This run uses the ASAP7 PDK with modified .lib files. The gates' delay, capacitance and power values were changed, so the results differ from those of the original ASAP7. The other PDK files (.lef, .gds, wire RC) are unchanged.

**src/rtl/cpu6_seq_pkg.sv**
```systemverilog
// Shared definitions for the CPU6 microprogram sequencer: op encodings and
// default geometry.
package cpu6_seq_pkg;

  localparam int SEQ_ADDR_W      = 11;
  localparam int SEQ_STACK_DEPTH = 4;

  localparam logic [2:0] SEQ_CONT = 3'd0;
  localparam logic [2:0] SEQ_CJP  = 3'd1;
  localparam logic [2:0] SEQ_CJS  = 3'd2;
  localparam logic [2:0] SEQ_CRTN = 3'd3;
  localparam logic [2:0] SEQ_LDCT = 3'd4;
  localparam logic [2:0] SEQ_RPCT = 3'd5;
  localparam logic [2:0] SEQ_PUSH = 3'd6;
  localparam logic [2:0] SEQ_LOOP = 3'd7;

endpackage

```
**src/rtl/seq_stack.sv**
```systemverilog
// Return-address LIFO for the microprogram sequencer with full/empty status
// and a sticky over/underflow flag.
module seq_stack #(
  parameter  int DEPTH = 4,
  parameter  int W     = 11,
  localparam int SP_W  = $clog2(DEPTH + 1),
  localparam int IDX_W = (DEPTH > 1) ? $clog2(DEPTH) : 1
) (
  input  logic            clock,
  input  logic            reset,
  input  logic            push,
  input  logic            pop,
  input  logic [W-1:0]    din,
  output logic [W-1:0]    tos,
  output logic [SP_W-1:0] sp,
  output logic            full,
  output logic            empty,
  output logic            err
);

  logic [W-1:0]     mem [DEPTH];
  logic [IDX_W-1:0] rd_idx;
  logic [IDX_W-1:0] wr_idx;

  assign full   = (sp == SP_W'(DEPTH));
  assign empty  = (sp == '0);
  assign rd_idx = empty ? '0 : IDX_W'(sp - SP_W'(1));
  // A push into a full stack lands on the top entry instead of running off the end.
  assign wr_idx = full ? IDX_W'(DEPTH - 1) : IDX_W'(sp);
  assign tos    = mem[rd_idx];

  always_ff @(posedge clock or posedge reset) begin
    if (reset) begin
      sp  <= '0;
      err <= 1'b0;
    end else if (push) begin
      if (full) err <= 1'b1;
      else      sp  <= sp + SP_W'(1);
    end else if (pop) begin
      if (empty) err <= 1'b1;
      else       sp  <= sp - SP_W'(1);
    end
  end

  always_ff @(posedge clock) begin
    if (push) mem[wr_idx] <= din;
  end

endmodule

```
**src/rtl/ucode_sequencer.sv**
```systemverilog
// Next-microaddress sequencer: conditional jump/call/return, loop counter and
// case OR-mask in front of the microcode ROM address input.
module ucode_sequencer
  import cpu6_seq_pkg::*;
#(
  parameter int ADDR_W      = SEQ_ADDR_W,
  parameter int STACK_DEPTH = SEQ_STACK_DEPTH,
  parameter int CNT_W       = ADDR_W
) (
  input  logic              clock,
  input  logic              reset,
  input  logic [2:0]        op,
  input  logic [ADDR_W-1:0] d_in,
  input  logic [ADDR_W-1:0] or_in,
  input  logic              case_en,
  input  logic              cc_en,
  input  logic              cond,
  input  logic              cc_pol,
  input  logic              inc,
  input  logic              hold,
  output logic [ADDR_W-1:0] y_out,
  output logic              cnt_zero,
  output logic              stack_full,
  output logic              stack_err
);

  localparam int SP_W = $clog2(STACK_DEPTH + 1);

  logic [ADDR_W-1:0] upc;
  logic [CNT_W-1:0]  cnt;
  logic              pass;
  logic [ADDR_W-1:0] y_src;
  logic [ADDR_W-1:0] y_mux;
  logic              push;
  logic              pop;
  logic              cnt_ld;
  logic              cnt_dec;
  logic [ADDR_W-1:0] stk_tos;
  logic [ADDR_W-1:0] tos_val;
  logic [SP_W-1:0]   stk_sp;
  logic              stk_full;
  logic              stk_empty;

  assign pass    = cc_en ? (cond ^ cc_pol) : 1'b1;
  assign tos_val = (stk_sp == '0) ? '0 : stk_tos;

  always_comb begin
    y_src   = upc;
    push    = 1'b0;
    pop     = 1'b0;
    cnt_ld  = 1'b0;
    cnt_dec = 1'b0;
    case (op)
      SEQ_CONT: ;
      SEQ_CJP:  if (pass) y_src = d_in;
      SEQ_CJS:  if (pass) begin y_src = d_in; push = 1'b1; end
      SEQ_CRTN: if (pass) begin y_src = tos_val; pop = 1'b1; end
      SEQ_LDCT: cnt_ld = 1'b1;
      SEQ_RPCT: if (cnt != '0) begin y_src = d_in; cnt_dec = 1'b1; end
      SEQ_PUSH: begin push = 1'b1; cnt_ld = pass; end
      SEQ_LOOP: begin
        if (pass) pop = 1'b1;
        else begin
          y_src = tos_val;
          // Reading an empty stack must flag an error without moving sp,
          // which is exactly what an underflowing pop does.
          pop   = stk_empty;
        end
      end
      default: ;
    endcase
  end

  assign y_mux      = case_en ? (y_src | or_in) : y_src;
  assign y_out      = reset ? '0 : y_mux;
  assign cnt_zero   = (cnt == '0);
  assign stack_full = stk_full;

  always_ff @(posedge clock or posedge reset) begin
    if (reset) begin
      upc <= '0;
      cnt <= '0;
    end else if (!hold) begin
      upc <= y_out + ADDR_W'(inc);
      if (cnt_ld)       cnt <= CNT_W'(d_in);
      else if (cnt_dec) cnt <= cnt - CNT_W'(1);
    end
  end

  seq_stack #(
    .DEPTH (STACK_DEPTH),
    .W     (ADDR_W)
  ) u_stack (
    .clock (clock),
    .reset (reset),
    .push  (push & ~hold),
    .pop   (pop & ~hold),
    .din   (upc),
    .tos   (stk_tos),
    .sp    (stk_sp),
    .full  (stk_full),
    .empty (stk_empty),
    .err   (stack_err)
  );

endmodule

```
**config.mk**
```make
export PLATFORM = asap7
export DESIGN_NAME = ucode_sequencer
export DESIGN_NICKNAME = d
export VERILOG_FILES = /design/src/rtl/cpu6_seq_pkg.sv /design/src/rtl/seq_stack.sv /design/src/rtl/ucode_sequencer.sv
export SDC_FILE = /design/constraint.sdc
export NUM_CORES = 1
export LEC_CHECK = 0
export BC_NLDM_LIB_FILES = /design/modified/asap7sc7p5t_AO_RVT_FF_nldm_211120.lib /design/modified/asap7sc7p5t_INVBUF_RVT_FF_nldm_220122.lib /design/modified/asap7sc7p5t_OA_RVT_FF_nldm_211120.lib /design/modified/asap7sc7p5t_SIMPLE_RVT_FF_nldm_211120.lib /design/modified/asap7sc7p5t_SEQ_RVT_FF_nldm_220123.lib
export CELL_PAD_IN_SITES_DETAIL_PLACEMENT = 2
export CELL_PAD_IN_SITES_GLOBAL_PLACEMENT = 2
export CORE_ASPECT_RATIO = 1.2
export CORE_MARGIN = 1.5
export CORE_UTILIZATION = 42
export CORNER = BC
export CTS_BUF_LIST = BUFx8_ASAP7_75t_R BUFx16f_ASAP7_75t_R
export DETAILED_ROUTE_END_ITERATION = 8
export DONT_BUFFER_PORTS = 1
export PLACE_DENSITY_LB_ADDON = 0.1
export REMOVE_ABC_BUFFERS = 1
export SLEW_MARGIN = 20
export SYNTH_ARGS = -nofsm -noshare
export SYNTH_HDL_FRONTEND = slang
export SYNTH_SLANG_ARGS = --single-unit
```
**constraint.sdc**
```tcl
# times in ps, capacitances in fF
create_clock -name clock -period 1160 [get_ports clock]
set_input_delay 58 -clock clock [delete_from_list [all_inputs] [get_ports clock]]
set_output_delay 58 -clock clock [all_outputs]
set_load 0.5 [all_outputs]
```
**asap7_excerpts/config.mk**
```make
# Some lines of asap7/config.mk
# The design's config.mk overrides what is set with ?=.
export DONT_USE_CELLS          = *x1p*_ASAP7* *xp*_ASAP7*
export DONT_USE_CELLS          += SDF* ICG*
export IO_PLACER_H             ?= M4
export IO_PLACER_V             ?= M5
export PLACE_DENSITY ?= 0.60
export MIN_ROUTING_LAYER       ?= M2
export MIN_CLK_ROUTING_LAYER   ?= M4
export MAX_ROUTING_LAYER       ?= M7
```
**asap7_excerpts/tech.lef**
```lef
# Some lines of asap7/lef/asap7_tech_1x_201209.lef
LAYER M1
  TYPE ROUTING ;
  DIRECTION VERTICAL ;
  PITCH 0.036 ;
  WIDTH 0.018 ;
END M1
LAYER M2
  TYPE ROUTING ;
  DIRECTION HORIZONTAL ;
  WIDTH 0.018 ;
  PITCH 0.045 0.036 ;
END M2
LAYER M3
  TYPE ROUTING ;
  DIRECTION VERTICAL ;
  PITCH 0.036 ;
  WIDTH 0.018 ;
END M3
LAYER M4
  TYPE ROUTING ;
  DIRECTION HORIZONTAL ;
  PITCH 0.048 ;
  WIDTH 0.024 ;
END M4
LAYER M5
  TYPE ROUTING ;
  DIRECTION VERTICAL ;
  PITCH 0.048 ;
  WIDTH 0.024 ;
END M5
LAYER M6
  TYPE ROUTING ;
  DIRECTION HORIZONTAL ;
  PITCH 0.064 ;
  WIDTH 0.032 ;
END M6
LAYER M7
  TYPE ROUTING ;
  DIRECTION VERTICAL ;
  PITCH 0.064 ;
  WIDTH 0.032 ;
  TYPE ROUTING ;
  DIRECTION VERTICAL ;
END M7
# Some lines of asap7/lef/asap7sc7p5t_28_R_1x_220121a.lef
SITE asap7sc7p5t
  CLASS CORE ;
  SIZE 0.054 BY 0.270 ;
END asap7sc7p5t
```
**asap7_excerpts/setRC.tcl**
```tcl
# Some lines of asap7/setRC.tcl
# kohm/um and fF/um, for estimates until the routed wires are extracted.
set_layer_rc -layer M2 -resistance 4.62311E-02 -capacitance 1.84542E-01
set_layer_rc -layer M3 -resistance 3.63251E-02 -capacitance 1.53955E-01
set_layer_rc -layer M4 -resistance 2.03083E-02 -capacitance 1.89434E-01
set_layer_rc -layer M5 -resistance 1.93005E-02 -capacitance 1.71593E-01
set_layer_rc -layer M6 -resistance 1.18619E-02 -capacitance 1.76146E-01
set_layer_rc -layer M7 -resistance 1.25311E-02 -capacitance 1.47030E-01
set_wire_rc -signal -resistance 3.23151E-02 -capacitance 1.73323E-01
set_wire_rc -clock -resistance 5.13971E-02 -capacitance 1.44549E-01
```
**asap7_excerpts/modified/cells.lib**
```liberty
/* modified .lib: these are not the original PDK's values */
/* Excerpt of the modified library that the flow read. It holds, for a selection of cell families,
   the type with the most total area after synthesis (run 1). It also covers part of the worst setup
   path after layout (run 1). Delay tables are given for some arcs of that path, cut to the rows and
   columns near its slews and loads. Where several tables fit an arc's edges, the slowest sets its
   delay; tables that set no delay on this path are left out. Further tables are examples, with
   their first few index points only. All files have the units and conditions of the first.
   Everything else is left out. */
/* /design/modified/asap7sc7p5t_AO_RVT_FF_nldm_211120.lib (modified) */
library (asap7sc7p5t_AO_RVT_FF_nldm_211120) {
  delay_model : table_lookup;
  capacitive_load_unit (1,ff);
  leakage_power_unit : "1pW";
  time_unit : "1ps";
  voltage_unit : "1V";
  input_threshold_pct_fall : 50;
  input_threshold_pct_rise : 50;
  nom_voltage : 0.77;
  output_threshold_pct_fall : 50;
  output_threshold_pct_rise : 50;
  slew_lower_threshold_pct_fall : 10;
  slew_lower_threshold_pct_rise : 10;
  slew_upper_threshold_pct_fall : 90;
  slew_upper_threshold_pct_rise : 90;
  lu_table_template (delay_template_7x7_x1) {
    variable_1 : input_net_transition;
    variable_2 : total_output_net_capacitance;
  }
  cell (AO222x2_ASAP7_75t_R) {
    area : 0.17496;
    pin (Y) {
      direction : output;
      function : "(A1 * A2) + (B1 * B2) + (C1 * C2)";
      timing () {
        related_pin : "A2";
        timing_sense : positive_unate;
        timing_type : combinational;
        when : "(A1 * B1 * !B2 * C1 * !C2)";
        cell_fall (delay_template_7x7_x1) {
          index_1 ("20, 40");
          index_2 ("1.44, 2.88, 5.76");
          values ( \
            "56.0498, 61.1964, 69.3938", \
            "61.5331, 66.7049, 74.8742" \
          );
        }
      }
    }
    pin (A1) {
      direction : input;
      capacitance : 0.544688;
    }
    pin (A2) {
      direction : input;
      capacitance : 0.514309;
    }
    pin (B1) {
      direction : input;
      capacitance : 0.541274;
    }
    pin (B2) {
      direction : input;
      capacitance : 0.499967;
    }
    pin (C1) {
      direction : input;
      capacitance : 0.580603;
    }
    pin (C2) {
      direction : input;
      capacitance : 0.542324;
    }
  }
  cell (AOI21x1_ASAP7_75t_R) {
    area : 0.11664;
    leakage_power () {
      value : 117.149;
    }
    pin (Y) {
      direction : output;
      function : "(!A1 * !B) + (!A2 * !B)";
    }
    pin (A1) {
      direction : input;
      capacitance : 1.10341;
    }
    pin (A2) {
      direction : input;
      capacitance : 0.969895;
    }
    pin (B) {
      direction : input;
      capacitance : 1.10504;
    }
  }
}
/* /design/modified/asap7sc7p5t_INVBUF_RVT_FF_nldm_220122.lib (modified) */
library (asap7sc7p5t_INVBUF_RVT_FF_nldm_211120) {
  lu_table_template (delay_template_7x7_x1) {
    variable_1 : input_net_transition;
    variable_2 : total_output_net_capacitance;
  }
  cell (BUFx2_ASAP7_75t_R) {
    area : 0.0729;
    leakage_power () {
      value : 115.682;
    }
    pin (Y) {
      direction : output;
      function : "A";
      timing () {
        related_pin : "A";
        timing_sense : positive_unate;
        timing_type : combinational;
        cell_rise (delay_template_7x7_x1) {
          index_1 ("5, 10");
          index_2 ("1.44, 2.88");
          values ( \
            "16.6829, 19.6895", \
            "18.6875, 21.6865" \
          );
        }
      }
    }
    pin (A) {
      direction : input;
      capacitance : 0.421241;
    }
  }
  cell (INVx1_ASAP7_75t_R) {
    area : 0.04374;
    leakage_power () {
      value : 41.7487;
    }
    pin (Y) {
      direction : output;
      function : "!A";
    }
    pin (A) {
      direction : input;
      capacitance : 0.512787;
    }
  }
  cell (INVx3_ASAP7_75t_R) {
    area : 0.0729;
    pin (Y) {
      direction : output;
      function : "!A";
      timing () {
        related_pin : "A";
        timing_sense : negative_unate;
        timing_type : combinational;
        cell_fall (delay_template_7x7_x1) {
          index_1 ("20, 40");
          index_2 ("5.76, 11.52");
          values ( \
            "15.503, 22.3943", \
            "19.9162, 29.0993" \
          );
        }
      }
    }
    pin (A) {
      direction : input;
      capacitance : 1.46959;
    }
  }
}
/* /design/modified/asap7sc7p5t_OA_RVT_FF_nldm_211120.lib (modified) */
library (asap7sc7p5t_OA_RVT_FF_nldm_211120) {
  lu_table_template (delay_template_7x7_x1) {
    variable_1 : input_net_transition;
    variable_2 : total_output_net_capacitance;
  }
  power_lut_template (power_template_7x7_x1) {
    variable_1 : input_transition_time;
    variable_2 : total_output_net_capacitance;
  }
  cell (OA21x2_ASAP7_75t_R) {
    area : 0.10206;
    leakage_power () {
      value : 250.993;
    }
    pin (Y) {
      direction : output;
      function : "(A1 * B) + (A2 * B)";
      timing () {
        related_pin : "A1";
        timing_sense : positive_unate;
        timing_type : combinational;
        cell_rise (delay_template_7x7_x1) {
          index_1 ("5, 10");
          index_2 ("1.44, 2.88, 5.76");
          values ( \
            "26.3528, 30.6166, 37.9202", \
            "28.8152, 33.08, 40.3779" \
          );
        }
      }
      internal_power () {
        related_pin : "B";
        when : "(!A1 * A2)";
        rise_power (power_template_7x7_x1) {
          index_1 ("5, 10, 20");
          index_2 ("1.44, 2.88, 5.76");
          values ( \
            "0.152559, 0.159619, 0.167486", \
            "0.148413, 0.155005, 0.163291", \
            "0.145072, 0.149789, 0.152694" \
          );
        }
      }
    }
    pin (A1) {
      direction : input;
      capacitance : 0.612173;
    }
    pin (A2) {
      direction : input;
      capacitance : 0.642005;
    }
    pin (B) {
      direction : input;
      capacitance : 0.629958;
    }
  }
}
/* /design/modified/asap7sc7p5t_SIMPLE_RVT_FF_nldm_211120.lib (modified) */
library (asap7sc7p5t_SIMPLE_RVT_FF_nldm_250407) {
  lu_table_template (delay_template_7x7) {
    variable_1 : input_net_transition;
    variable_2 : total_output_net_capacitance;
  }
  power_lut_template (power_template_7x7) {
    variable_1 : input_transition_time;
    variable_2 : total_output_net_capacitance;
  }
  cell (AND2x2_ASAP7_75t_R) {
    area : 0.08748;
    pin (Y) {
      direction : output;
      function : "(A * B)";
      timing () {
        related_pin : "B";
        timing_sense : positive_unate;
        timing_type : combinational;
        cell_rise (delay_template_7x7) {
          index_1 ("20, 40, 80");
          index_2 ("1.44, 2.88, 5.76");
          values ( \
            "23.716, 26.89, 32.417", \
            "28.194, 31.4321, 37.0234", \
            "34.0195, 37.3169, 42.9503" \
          );
        }
      }
    }
    pin (A) {
      direction : input;
      capacitance : 0.446766;
    }
    pin (B) {
      direction : input;
      capacitance : 0.455839;
    }
  }
  cell (AND3x1_ASAP7_75t_R) {
    area : 0.08748;
    cell_leakage_power : 101.237;
    leakage_power () {
      value : 101.237;
    }
    pin (Y) {
      direction : output;
      function : "(A * B * C)";
    }
    pin (A) {
      direction : input;
      capacitance : 0.516124;
    }
    pin (B) {
      direction : input;
      capacitance : 0.483833;
    }
    pin (C) {
      direction : input;
      capacitance : 0.509879;
    }
  }
  cell (NAND2x1_ASAP7_75t_R) {
    area : 0.08748;
    cell_leakage_power : 120.488;
    leakage_power () {
      value : 120.488;
    }
    pin (Y) {
      direction : output;
      function : "(!A) + (!B)";
      internal_power () {
        related_pin : "B";
        rise_power (power_template_7x7) {
          index_1 ("5, 10, 20");
          index_2 ("0.72, 1.44");
          values ( \
            "0.207194, 0.22653", \
            "0.188973, 0.205749", \
            "0.182531, 0.192567" \
          );
        }
      }
    }
    pin (A) {
      direction : input;
      capacitance : 1.03582;
    }
    pin (B) {
      direction : input;
      capacitance : 1.03733;
    }
  }
  cell (NAND2x2_ASAP7_75t_R) {
    area : 0.1458;
    pin (Y) {
      direction : output;
      function : "(!A) + (!B)";
      timing () {
        related_pin : "A";
        timing_sense : negative_unate;
        timing_type : combinational;
        cell_rise (delay_template_7x7) {
          index_1 ("80, 160, 320");
          index_2 ("1.44, 2.88, 5.76, 11.52");
          values ( \
            "39.3419, 46.4622, 58.7979, 78.6384", \
            "55.5249, 64.9737, 81.1904, 107.145", \
            "82.0018, 94.1462, 114.659, 149.089" \
          );
        }
      }
    }
    pin (A) {
      direction : input;
      capacitance : 2.01513;
    }
    pin (B) {
      direction : input;
      capacitance : 2.13289;
    }
  }
  cell (NOR2x1_ASAP7_75t_R) {
    area : 0.08748;
    cell_leakage_power : 64.2221;
    leakage_power () {
      value : 64.2221;
    }
    pin (Y) {
      direction : output;
      function : "(!A * !B)";
      timing () {
        related_pin : "A";
        timing_sense : negative_unate;
        timing_type : combinational;
        cell_rise (delay_template_7x7) {
          index_1 ("5, 10");
          index_2 ("0.72, 1.44");
          values ( \
            "7.96274, 10.1797", \
            "9.39302, 11.6807" \
          );
        }
      }
    }
    pin (A) {
      direction : input;
      capacitance : 0.969602;
    }
    pin (B) {
      direction : input;
      capacitance : 0.982729;
    }
  }
  cell (OR2x2_ASAP7_75t_R) {
    area : 0.08748;
    pin (Y) {
      direction : output;
      function : "(A) + (B)";
      timing () {
        related_pin : "B";
        timing_sense : positive_unate;
        timing_type : combinational;
        cell_rise (delay_template_7x7) {
          index_1 ("20, 40, 80, 160");
          index_2 ("2.88, 5.76, 11.52");
          values ( \
            "26.0092, 31.3598, 41.4065", \
            "31.0752, 36.5119, 46.6518", \
            "37.7844, 43.313, 53.4256", \
            "46.5316, 52.2961, 62.4722" \
          );
        }
      }
    }
    pin (A) {
      direction : input;
      capacitance : 0.430589;
    }
    pin (B) {
      direction : input;
      capacitance : 0.429032;
    }
  }
  cell (OR3x1_ASAP7_75t_R) {
    area : 0.08748;
    cell_leakage_power : 88.0961;
    leakage_power () {
      value : 88.0961;
    }
    pin (Y) {
      direction : output;
      function : "(A) + (B) + (C)";
    }
    pin (A) {
      direction : input;
      capacitance : 0.490271;
    }
    pin (B) {
      direction : input;
      capacitance : 0.45989;
    }
    pin (C) {
      direction : input;
      capacitance : 0.484701;
    }
  }
  cell (TIEHIx1_ASAP7_75t_R) {
    area : 0.04374;
    cell_leakage_power : 1.53943;
    leakage_power () {
      value : 1.53943;
    }
    pin (H) {
      direction : output;
      function : "1";
    }
  }
  cell (XNOR2x2_ASAP7_75t_R) {
    area : 0.16038;
    cell_leakage_power : 268.595;
    leakage_power () {
      value : 268.595;
    }
    pin (Y) {
      direction : output;
      function : "(A * B) + (!A * !B)";
      timing () {
        related_pin : "A";
        timing_sense : non_unate;
        timing_type : combinational;
        cell_rise (delay_template_7x7) {
          index_1 ("5, 10, 20");
          index_2 ("1.44, 2.88");
          values ( \
            "28.2, 31.2837", \
            "29.7714, 32.8624", \
            "32.5215, 35.6086" \
          );
        }
      }
    }
    pin (A) {
      direction : input;
      capacitance : 1.01731;
    }
    pin (B) {
      direction : input;
      capacitance : 0.95348;
    }
  }
}
/* /design/modified/asap7sc7p5t_SEQ_RVT_FF_nldm_220123.lib (modified) */
library (asap7sc7p5t_SEQ_RVT_FF_nldm_220123) {
  lu_table_template (delay_template_7x7) {
    variable_1 : input_net_transition;
    variable_2 : total_output_net_capacitance;
  }
  power_lut_template (passive_power_template_7x1) {
    variable_1 : input_transition_time;
  }
  cell (DFFASRHQNx1_ASAP7_75t_R) {
    area : 0.37908;
    pin (QN) {
      direction : output;
      function : "IQN";
      timing () {
        related_pin : "CLK";
        timing_sense : non_unate;
        timing_type : rising_edge;
        cell_fall (delay_template_7x7) {
          index_1 ("10, 20, 40");
          index_2 ("11.52, 23.04");
          values ( \
            "98.4365, 135.566", \
            "102.192, 139.314", \
            "107.759, 144.928" \
          );
        }
      }
    }
    pin (CLK) {
      direction : input;
      capacitance : 0.402522;
    }
    pin (D) {
      direction : input;
      capacitance : 0.498743;
    }
    pin (RESETN) {
      direction : input;
      capacitance : 0.642327;
    }
    pin (SETN) {
      direction : input;
      capacitance : 0.931568;
    }
    ff (IQN,IQNN) {
      clear : "!SETN";
      clocked_on : "CLK";
      next_state : "!D";
      preset : "!RESETN";
    }
  }
  cell (DFFHQNx1_ASAP7_75t_R) {
    area : 0.2916;
    leakage_power () {
      value : 296.875;
    }
    pin (QN) {
      direction : output;
      function : "IQN";
    }
    pin (CLK) {
      direction : input;
      capacitance : 0.417608;
      internal_power () {
        when : "(!D * !QN)";
        fall_power (passive_power_template_7x1) {
          index_1 ("5, 10, 20");
          values ( \
            "0.722639, 0.716806, 0.711614" \
          );
        }
      }
    }
    pin (D) {
      direction : input;
      capacitance : 0.49708;
    }
    ff (IQN,IQNN) {
      clocked_on : "CLK";
      next_state : "!D";
    }
  }
}
```
Results with the modified .lib:
Yosys cells after proc, flatten, opt, wreduce, memory -nomap -nowiden
Memories as Yosys holds them, arrays and structs flattened.
Index checks and enable logic that the tools add are counted.
- register bits: 26
- memory bits (writable): 44
- bits of input ports: 33
- output and inout port bits: 14
- word-level logic and storage cells: 65
- memories kept: 1
- memories (name ; depth ; width ; rd ports ; clocked after Yosys merged registers in ; write ports ; line ; text):
    u_stack.mem ; 4 ; 11 ; 1 ; 0 ; 1 ; seq_stack.sv:21 ; logic [W-1:0] mem [DEPTH];
- add/subtract/negate cells: 4
- equality and inequality tests: 11
- muxes and demuxes: 30
- bitwise logic cells: 5
- reduce and logical (&&, ||, !) cells: 10
- operator list (operator ; number):
    11-bit two-way mux ; 9
    11-bit case mux with 4 select lines ; 1
    3-bit == test (second input constant) ; 5
    3-bit two-way mux ; 4
    11-bit by 1-bit adder with 11-bit output ; 1
    11-bit logical NOT ; 1
    1-bit two-way mux ; 11
    11-bit bitwise OR ; 1
    11-bit nonzero test ; 1
    11-bit by 1-bit subtractor with 11-bit output (second input constant) ; 1
    3-bit by 2-bit == test with 1-bit output (second input constant) ; 2
    1-bit case mux with 2 select lines ; 3
    3-bit AND reduction ; 2
    2-bit nonzero test ; 3
    2-bit two-way mux ; 2
    2-bit != test (second input constant) ; 2
    3-bit by 1-bit adder with 3-bit output (second input constant) ; 1
    3-bit by 1-bit == test with 1-bit output (second input constant) ; 1
    3-bit logical NOT ; 1
    3-bit by 1-bit subtractor with 3-bit output (second input constant) ; 1
    1-bit AND ; 2
    2-bit by 1-bit != test with 1-bit output (second input constant) ; 1
    2-bit AND reduction ; 1
    2-bit OR reduction ; 1
    2 further kinds ; 2

Longest topological paths before layout
Gate-level depths: netlist (run 1).
An unclocked memory read counts as a cell.
- word-level depth: 10
- depth in mapped cells: 12
- depth with buffers taken out: 10

Hierarchy
From an unflattened synthesis (run 1), not the netlist that was laid out.
- cell total of the unflattened synthesis: 519
- area total of the unflattened synthesis: 65.435 sq um
- by module, submodules not included (module ; instances ; cells an instance ; area each (sq um) ; seq. area each (sq um)):
    seq_stack ; 1 ; 259 ; 33.199 ; 14.347
    ucode_sequencer ; 1 ; 260 ; 32.236 ; 8.340

Worst setup path after synthesis (run 1)
Ideal clock, no wire load.
- kind: reg-to-reg
- start point: register cnt[9]
- end point: register upc[9]
- setup time: 9.7 ps
- arrival time: 402.4 ps
- required time: 1150.3 ps
- slack: 747.9 ps
- stages on the path, launching flop included: 10
- path buffers: 0
- period minus slack after synthesis: 412.1 ps
- cells stage by stage: DFFASRHQNx1 AND5x2 NAND3x2 AO22x2 AO221x1 OA31x2 AND3x4 AND3x4 NAND3x1 AO222x2
- word-level cells in the longest chain between the ends: 7
- RTL lines (item ; line ; text):
    start, declared ; ucode_sequencer.sv:30 ; logic [CNT_W-1:0] cnt;
    start signal, assigned ; ucode_sequencer.sv:85 ; if (cnt_ld) cnt <= CNT_W'(d_in);
    start signal, assigned ; ucode_sequencer.sv:86 ; else if (cnt_dec) cnt <= cnt - CNT_W'(1);
    11-bit nonzero test (*) ; ucode_sequencer.sv:59 ; SEQ_RPCT: if (cnt != '0) begin y_src = d_in; cnt_dec = 1'b1; end
    11-bit two-way mux (*) ; ucode_sequencer.sv:59 ;
    11-bit case mux with 4 select lines (*) ; ucode_sequencer.sv:53 ; case (op)
    11-bit bitwise OR ; ucode_sequencer.sv:74 ; assign y_mux = case_en ? (y_src | or_in) : y_src;
    11-bit two-way mux (*) ; ucode_sequencer.sv:74 ;
    11-bit two-way mux (*) ; ucode_sequencer.sv:75 ; assign y_out = reset ? '0 : y_mux;
    named net y_out[0] ; ucode_sequencer.sv:21 ; output logic [ADDR_W-1:0] y_out,
    11-bit by 1-bit adder with 11-bit output (*) ; ucode_sequencer.sv:84 ; upc <= y_out + ADDR_W'(inc);
    end signal, assigned ; ucode_sequencer.sv:84 ;
    end, declared ; ucode_sequencer.sv:29 ; logic [ADDR_W-1:0] upc;
Mark *: on every way through the listed nets, which the timed path passes. The rest lies on a longest branch.
A chain may end at the register's enable or synchronous reset.

Worst setup path after layout (run 1)
- start point: register u_stack.sp[1]
- end point: output y_out[8]
- word-level cells in the longest chain between the ends: 9
- elaborated cells between the ends (all ways): 11
- classes of those cells: add/sub: 1; mux: 7; bitwise: 1; reduce/logical: 1; memory: 1
- RTL lines (item ; line ; text):
    start, declared ; seq_stack.sv:15 ; output logic [SP_W-1:0] sp,
    start signal, assigned ; seq_stack.sv:38 ; else sp <= sp + SP_W'(1);
    start signal, assigned ; seq_stack.sv:41 ; else sp <= sp - SP_W'(1);
    3-bit by 1-bit subtractor with 3-bit output / 3-bit logical NOT (equally long branches) ; seq_stack.sv:27, seq_stack.sv:26, ucode_sequencer.sv:45 ;
    2-bit two-way mux ; seq_stack.sv:27 ; assign rd_idx = empty ? '0 : IDX_W'(sp - SP_W'(1));
    memory read 4 x 11 bit ; - ;
    11-bit two-way mux (*) ; ucode_sequencer.sv:45 ; assign tos_val = (stk_sp == '0) ? '0 : stk_tos;
    11-bit two-way mux, on equally long branches ; ucode_sequencer.sv:57, ucode_sequencer.sv:62 ;
    11-bit case mux with 4 select lines (*) ; ucode_sequencer.sv:53 ;
    11-bit bitwise OR ; ucode_sequencer.sv:74 ;
    11-bit two-way mux (*) ; ucode_sequencer.sv:74 ;
    11-bit two-way mux (*) ; ucode_sequencer.sv:75 ;
    end, declared ; ucode_sequencer.sv:21 ;
Mark *: on every way between the ends. The rest lies on a longest branch, timed or not.

The excerpt's cells in the synthesized netlist (run 1)
- instances and area (cell type ; number ; area of all instances (sq um)):
    DFFHQNx1 ; 44 ; 12.830
    DFFASRHQNx1 ; 26 ; 9.856
    NAND2x1 ; 51 ; 4.461
    OA21x2 ; 43 ; 4.389
    AOI21x1 ; 31 ; 3.616
    AND3x1 ; 27 ; 2.362
    OR3x1 ; 22 ; 1.925
    XNOR2x2 ; 12 ; 1.925
    AND2x2 ; 21 ; 1.837
    INVx1 ; 32 ; 1.400
    BUFx2 ; 18 ; 1.312
    NOR2x1 ; 14 ; 1.225
    AO222x2 ; 5 ; 0.875
    NAND2x2 ; 3 ; 0.437
    OR2x2 ; 3 ; 0.262
    INVx3 ; 2 ; 0.146
    TIEHIx1 ; 1 ; 0.044
    types not in the excerpt (33) ; 122 ; 15.674
    total ; 477 ; 64.575

Worst setup path after layout (run 1), arc by arc
With extracted wires. A load is pins plus wire; the timer also models wire resistance, so a delay can differ from the table's value at that load.
- kind: reg-to-output
- clock arrival at the launching flip-flop: 50.5 ps
- arcs (cell type ; timing arc ; edges ; input wire delay (ps) ; input slew (ps) ; load (fF) ; arc delay (ps)):
    DFFASRHQNx1 ; CLK -> QN ; rise -> fall ; 0.0 ; 14.2 ; 12.26 ; 101.2
    NAND2x2 ; A -> Y ; fall -> rise ; 2.6 ; 99.6 ; 5.72 ; 63.9
    OR2x2 ; B -> Y ; rise -> rise ; 0.2 ; 71.9 ; 3.76 ; 37.9
    INVx3 ; A -> Y ; rise -> fall ; 0.6 ; 21.0 ; 7.00 ; 16.6
    AO222x2 ; A2 -> Y ; fall -> fall ; 0.3 ; 23.2 ; 1.55 ; 57.2
    AOI211x1 ; B -> Y ; fall -> rise ; 0.3 ; 18.9 ; 1.24 ; 23.6
    AO221x1 ; C -> Y ; rise -> rise ; 0.2 ; 51.9 ; 1.81 ; 43.9
    AO21x1 ; B -> Y ; rise -> rise ; 0.1 ; 26.6 ; 2.64 ; 33.3
    AND2x2 ; B -> Y ; rise -> rise ; 0.2 ; 32.3 ; 0.67 ; 24.7
- arrival time: 457.4 ps
- required time: 1102.0 ps
- slack: 644.6 ps

Results with the modified .lib:
==> impl_metrics.yaml, run 1 <==
status:
  status: "completed"
global_routing:
  grt_pass1_vias: 4412
  grt_use_m2: 0.163
  grtUsagem3: 0.182
  grt_start_max_net_pins: 32
  grt_overflow: 0
  grtUsageTotal: 0.0831
  grt_pass1_wl_mm: 2.49
  m4_usage: 0.0308
  grt.busiest_layer: "M3"
sta:
  period_needed_ps: 515
  hold_violations: 0
  clock_skew_ps: 2.82
  maxSlewViolCount: 0
  relSlewSlack: 0.319
  fin_ws_ps: 645
  tightest_slew_ps: 218
  setup_violations: 0
  fmax_ghz: 1.94
  grt_setup_unrepaired: "false"
  fin_crit_sh: 0.444
  tns_ps: 0
cts:
  path_clk_slew_ps: 14
  cts_buffer_depth: 2
  hold_buffers: 0
  post-cts-setup-buffers: 0
  cts_resized: 0
  clk_latency_ps: 52
  htreeDepth: 3
  tritoncts: "done"
  cts_inserted_buffers: 9
  numClockSinks: 70
  cts_root_buf: "BUFx8"
setup_path:
  worst_ep_arrival_time_ps: 457
  path_max_fanout: 14
  worstSetupEndpointType: "output pin"
  endpoint: "y_out[8]"
  worstSetupPathType: "reg -> out"
  worst_ep_required_time_ps: 1102
  r2r_cells: 10
  r2r_start: "u_stack.sp[1]$_DFFE_PP0P_"
  r2r-end: "upc[9]$_DFFE_PP0N_"
  worstSetupStartpoint: "u_stack.sp[1]$_DFFE_PP0P_"
  reg2reg_slack_ps: 660
  start_kind: "register"
synthesis:
  avgSynthCellArea_um2: 0.135
  async_flop_share: 0.371
  synth_cells: 477
  seq_area_frac_synth: 0.351
  synth_ff_type: "DFFHQNx1"
  syn_area_um2: 64.6
  synth_cell_types: 50
  yosys_warnings: 1
  synth_seq_cells: 70
floorplanning:
  die_w_um: 14.3
  dieArea_um2: 237
  core_region_area_um2: 149
  ios: 47
  fp.dieH_um: 16.6
  initial_utilization: 0.432
  num_rows: 49
route:
  num_vias: 4518
  drt-pass1-iter-count: 4
  drt_iter0_drc: 141
  ant_nets: 0
  viasPerCell: 7.68
  wl_mm: 1.63
  wire_per_inst_um: 2.77
  drcViolationCount: 0
place:
  dp_hpwl_mm: 1.24
  place_ws_ps: 663
  place_congestion: 0.527
  io_buffers: 0
power_and_ir_drop:
  irDropWorstVdd_mv: 2.44
  powerDensity_nw_per_um2: 6440
  power_uw: 443
  p_leak_uw: 0.0658
layout:
  areaGrowthSynthToFinish_pct: 6.46
  fin_nets: 518
  postLayoutCoreUtil: 0.460
  layout-drive-gt1-share: 0.292
  n_antenna_cell: 0
job:
  drv_cap: 0
min_path:
  worstHoldPathType: "in -> async"
[through the flow]
stage	hold slack, ps	instance area [um^2]	instances
5_1_grt	6.22	68.7	588
4_1_cts	8.61	68.2	585
6_report	5.95	68.7	588
3_3_place_gp	49.8	65.7	569
2_1_floorplan	48.2	62.8	471
3_5_place_dp	50.1	65.7	569
[kinds of logic (layout without fill, tap and decap cells)]
| logic type | after synthesis | after routing | share of synthesized area |
|---|---|---|---|
| AOI/OAI and AO/OA | 162 | 162 | 0.299 |
| xor gates and xnor gates | 14 | 14 | 0.0348 |
| buffers and inverters | 67 | 55 | 0.0707 |
| DFF | 70 | 70 | 0.351 |
| other | 1 | 26 | 0.000677 |
| and+or+nand+nor | 163 | 163 | 0.243 |
[final cells by class]
cell class	count	area (um^2)
fill	919	80.6
tap	98	2.86
clock inverter	5	0.379
multi-input combinational	339	37.3
sequential	70	22.7
tie	26	1.14
clock buffer	11	2.22
timing repair buffer	3	0.437
inverter	36	1.69
[state kept, by name (all words and copies together) (netlist names)]
signal	count
u_stack.mem	44
u_stack.err	1
upc	11
cnt	11
u_stack.sp	3
[cells in the final DEF, fill, tap and decap left out, drive strengths merged, types with 2 or more instances in the layout]
cell	count
OA31	3
AND2	21
AO222	5
XOR2	2
AO32	2
OA222	7
AOI22	4
AO21	33
DFFASRHQN	26
NAND3	4
AND5	2
OAI22	5
AND3	32
XNOR2	12
AOI211	5
OAI21	4
AND4	7
AOI21	31
OR2	3
TIEHI	26
AO221	5
DFFHQN	44
NOR2	14
INV	41
BUF	14
OA21	43
AO22	3
OR3	23
OA211	9
NAND2	54
[worst min-delay path by stage]
stage	startpoint	endpoint	slack [ps]	depth (start not counted)
final	reset	upc[2]$_DFFE_PP0N_	6	1
after global routing	reset	upc[4]$_DFFE_PP0N_	6	1
after CTS	d_in[5]	cnt[5]$_DFFE_PP0P_	9	2
after detailed placement	u_stack.mem[1][2]$_DFFE_PP_	u_stack.mem[1][2]$_DFFE_PP_	50	1
after global placement	u_stack.mem[1][2]$_DFFE_PP_	u_stack.mem[1][2]$_DFFE_PP_	50	1
after floorplan	u_stack.mem[3][2]$_DFFE_PP_	u_stack.mem[3][2]$_DFFE_PP_	48	1
[cell usage after synthesis (all sizes together), types with 14 or more instances]
cell type | n | share of area
AND2 | 21 | 0.028
AND3 | 32 | 0.049
AO21 | 33 | 0.045
AOI21 | 31 | 0.056
BUF | 31 | 0.044
DFFASRHQN | 26 | 0.15
DFFHQN | 44 | 0.20
INV | 36 | 0.026
NAND2 | 54 | 0.076
NOR2 | 14 | 0.019
OA21 | 43 | 0.068
OR3 | 23 | 0.031
[critical path, cell delays in order (launching register included)]
cell	delay, ps
DFFASRHQNx1	101
NAND2x2	64
OR2x2	38
INVx3	17
AO222x2	57
AOI211x1	24
AO221x1	44
AO21x1	33
AND2x2	25
[routing by layer]
metal | up-vias | wire length, um
M7 | - | 0
M6 | 0 | 0
M5 | 0 | 54
M4 | 43 | 108
M3 | 151 | 876
M2 | 2639 | 587
M1 | 1685 | -
[where the power goes]
part           internal, uW  leakage [uW]  switching, uW
logic                  85.5        0.0445           75.9
registers               155        0.0183           39.2
clock network          55.5       0.00302           31.9
total                   296        0.0658            147
No activity file was read; power rests on OpenSTA's default activity.
==> run 2, diff against run 1 <==
--- a/config.mk
+++ b/config.mk
@@ -5,6 +5,7 @@
 export SDC_FILE = /design/constraint.sdc
 export NUM_CORES = 1
 export LEC_CHECK = 0
+export ABC_AREA = 1
 export BC_NLDM_LIB_FILES = /design/modified/asap7sc7p5t_AO_RVT_FF_nldm_211120.lib /design/modified/asap7sc7p5t_INVBUF_RVT_FF_nldm_220122.lib /design/modified/asap7sc7p5t_OA_RVT_FF_nldm_211120.lib /design/modified/asap7sc7p5t_SIMPLE_RVT_FF_nldm_211120.lib /design/modified/asap7sc7p5t_SEQ_RVT_FF_nldm_220123.lib
 export CELL_PAD_IN_SITES_DETAIL_PLACEMENT = 2
 export CELL_PAD_IN_SITES_GLOBAL_PLACEMENT = 2
==> constraint.sdc (replaced) <==
# times in ps, capacitances in fF
create_clock -name clock -period 498 [get_ports clock]
set_input_delay 24.9 -clock clock [delete_from_list [all_inputs] [get_ports clock]]
set_output_delay 24.9 -clock clock [all_outputs]
set_load 0.5 [all_outputs]
Results with the modified .lib:
==> impl_metrics.yaml, run 2 <==
setup_path:
  start_kind: "register"
  path_max_fanout: 6
  max_stage_delay_ps: 89
  worst_ep_required_time_ps: 533
  worstSetupEndpointType: "register"
  crit_slowest_cell: "DFFASRHQNx1"
  path_cells: "NAND2x2 > NAND2x1 > NOR3x1 > NOR2x1 > NOR2x1 > NOR2x1 > NAND2x1 > NOR2x1 > NOR3x2 > INVx1 > NOR2x1 > NAND2x1 > NOR3x1 > NOR2x1 > OAI21x1 > BUFx2"
  worst_ep_arrival_time_ps: 502
  critPathMostFrequentCell: "NOR2x1"
  worstSetupPathType: "reg -> reg"
synthesis:
  synth_cells: 632
  yosys_warnings: 1
  synth_ff_type: "DFFHQNx1"
  seq_area_frac_synth: 0.298
  syn_area_um2: 76.0
  avgSynthCellArea_um2: 0.120
  synth_top_cell_area_share: 0.169
  synth.area.top_cells: "DFFHQNx1 (17%), NOR2x1 (16%), DFFASRHQNx1 (13%)"
  synth_seq_cells: 70
  async_flop_share: 0.371
  yosysMostFrequentCell: "NOR2x1"
  synth_common_cells: "NOR2x1 (143), INVx1 (103), AO21x1 (58)"
  synth_area_leader_cell: "DFFHQNx1"
  synth_cell_types: 35
sta:
  period_needed_ps: 467
  fmax_ghz: 2.14
  tns_ps: 0
  clock_skew_ps: 2.64
  setup_violations: 0
  tightest_slew_ps: 164
  fin_crit_sh: 0.937
  grt_setup_unrepaired: "false"
  hold_violations: 0
  maxSlewViolCount: 0
  worst_hold_slack_ps: 2.95
  relSlewSlack: 0.488
cts:
  clk_latency_ps: 52
  cts_root_buf: "BUFx8"
  path_clk_slew_ps: 15
  cts_buffer_depth: 2
  post-cts-setup-buffers: 0
  htreeDepth: 3
  cts_inserted_buffers: 9
  tritoncts: "done"
  numClockSinks: 70
power_and_ir_drop:
  switchingPower_uw: 479
  p_clk_frac: 0.178
  combPwrFrac: 0.474
  pwr-share-seq: 0.348
  powerDensity_nw_per_um2: 14800
  p_leak_uw: 0.0714
  irDropWorstVdd_mv: 3.32
  internal-power_uw: 727
  power_uw: 1210
  swShare: 0.397
route:
  wl_mm: 1.79
  num_vias: 5081
  drcViolationCount: 0
  ant_nets: 0
  viasPerCell: 6.55
  wire_per_inst_um: 2.31
  drt-pass1-iter-count: 3
  drt_iter0_drc: 64
floorplanning:
  core_region_area_um2: 179
  fp.dieH_um: 17.7
  die_w_um: 15.3
  num_rows: 54
  ios: 47
  dieArea_um2: 271
  initial_utilization: 0.425
layout:
  top_register: "u_stack.mem"
  fin_nets: 696
  largest_reg_flops: 44
  areaGrowthSynthToFinish_pct: 7.27
  final_common_cell: "NOR2x1"
  final_cell_mix: "NOR2x1 (143), INVx1 (104), AO21x1 (58), DFFHQNx1 (44), NOR3x1 (30)"
  n_antenna_cell: 0
  top_regs: "u_stack.mem x44, cnt x11, upc x11"
  layout-drive-gt1-share: 0.202
place:
  dp_hpwl_mm: 1.39
  io_buffers: 0
  place_congestion: 0.554
global_routing:
  grtUsageTotal: 0.0827
  grt_overflow: 0
  grt_start_max_net_pins: 25
  grt_pass1_wl_mm: 2.78
  grt_pass1_vias: 5157
min_path:
  worstHoldPathType: "in -> reg"
job:
  drv_cap: 0
status:
  status: "completed"
## run 2: changes by cell type after synthesis, moves of 14 or more
cell and change:
OR3x1 -20, NOR3x1 +29, OAI21x1 +14, INVx1 +71, AO21x1 +25, NOR2x2 +24
NAND2x1 -34, OA21x2 -24, NOR2x1 +129
## run 2: kinds of logic after synthesis
kind of cell           after synthesis  share of synthesized area
AO/OA/AOI/OAI                      133                      0.184
XOR/XNOR                             7                     0.0148
buffers and inverters              142                      0.111
flip-flops                          70                      0.298
other                                1                   0.000575
AND/OR/NAND/NOR                    279                      0.391
## run 2: final cells by class
cell class / instances / area (um^2)
fillers: 1186 / 97.2
multi-input cells: 419 / 44.8
flip-flops and latches: 70 / 22.7
inverters: 118 / 5.50
well taps: 108 / 3.15
clock buffers: 12 / 2.39
repair buffers: 19 / 1.55
tie cells: 26 / 1.14
clock inverters: 4 / 0.321
## run 2: per-stage QoR
step,instances,instance area [um^2],utilization,worst slack (ps)
after floorplan,633,74.2,-,31.0
after global placement,748,78.0,0.436,60.4
after detailed placement,748,78.0,0.436,52.4
after CTS,774,81.4,0.456,29.2
after global routing,776,81.6,0.456,13.0
final,776,81.6,0.456,31.2
## run 2: final timing paths
path / from / to / slack (ps) / cells after the start
setup / recovery: u_stack.sp[1]$_DFFE_PP0P_ / upc[10]$_DFFE_PP0N_ / 31 / 16
hold / removal: hold / upc[1]$_DFFE_PP0N_ / 3 / 4
setup reg to reg: u_stack.sp[1]$_DFFE_PP0P_ / upc[10]$_DFFE_PP0N_ / 31 / 16
hold reg to reg: u_stack.err$_DFFE_PP0P_ / u_stack.err$_DFFE_PP0P_ / 53 / 1
max in group asynchronous: reset / u_stack.sp[1]$_DFFE_PP0P_ / 409 / 3
min in group asynchronous: reset / upc[7]$_DFFE_PP0N_ / 4 / 2
## run 2: what timing repair did
action,CTS,global route
resized for setup,0,0
endpoints found under the hold margin,17,2
hold buffers,10,2
## run 2: layer usage
metal	vias up	track usage	routed length (um)	part of all wire
M1	2003	-	-	-
M2	2895	0.182	733	0.41
M3	140	0.175	916	0.51
M4	41	0.0166	75	0.042
M5	2	0.0269	64	0.036
M6	0	0	0	0
M7	-	0	0	0
## run 2: critical path, delay by kind of cell, from the launching register on
family | cells | cell delay [ps]
AND/OR/NAND/NOR | 13 | 305
AO/OA/AOI/OAI | 1 | 16
buffers and inverters | 2 | 36
flip-flops | 1 | 89
## run 2: power by group through the flow
stage / Combinational (uW) / Sequential (uW) / Clock (uW)
floorplan: 496 / 427 / 0
global placement: 564 / 426 / 0
detailed placement: 571 / 428 / 0
CTS: 577 / 421 / 217
global route: 606 / 426 / 224
finish: 572 / 420 / 214
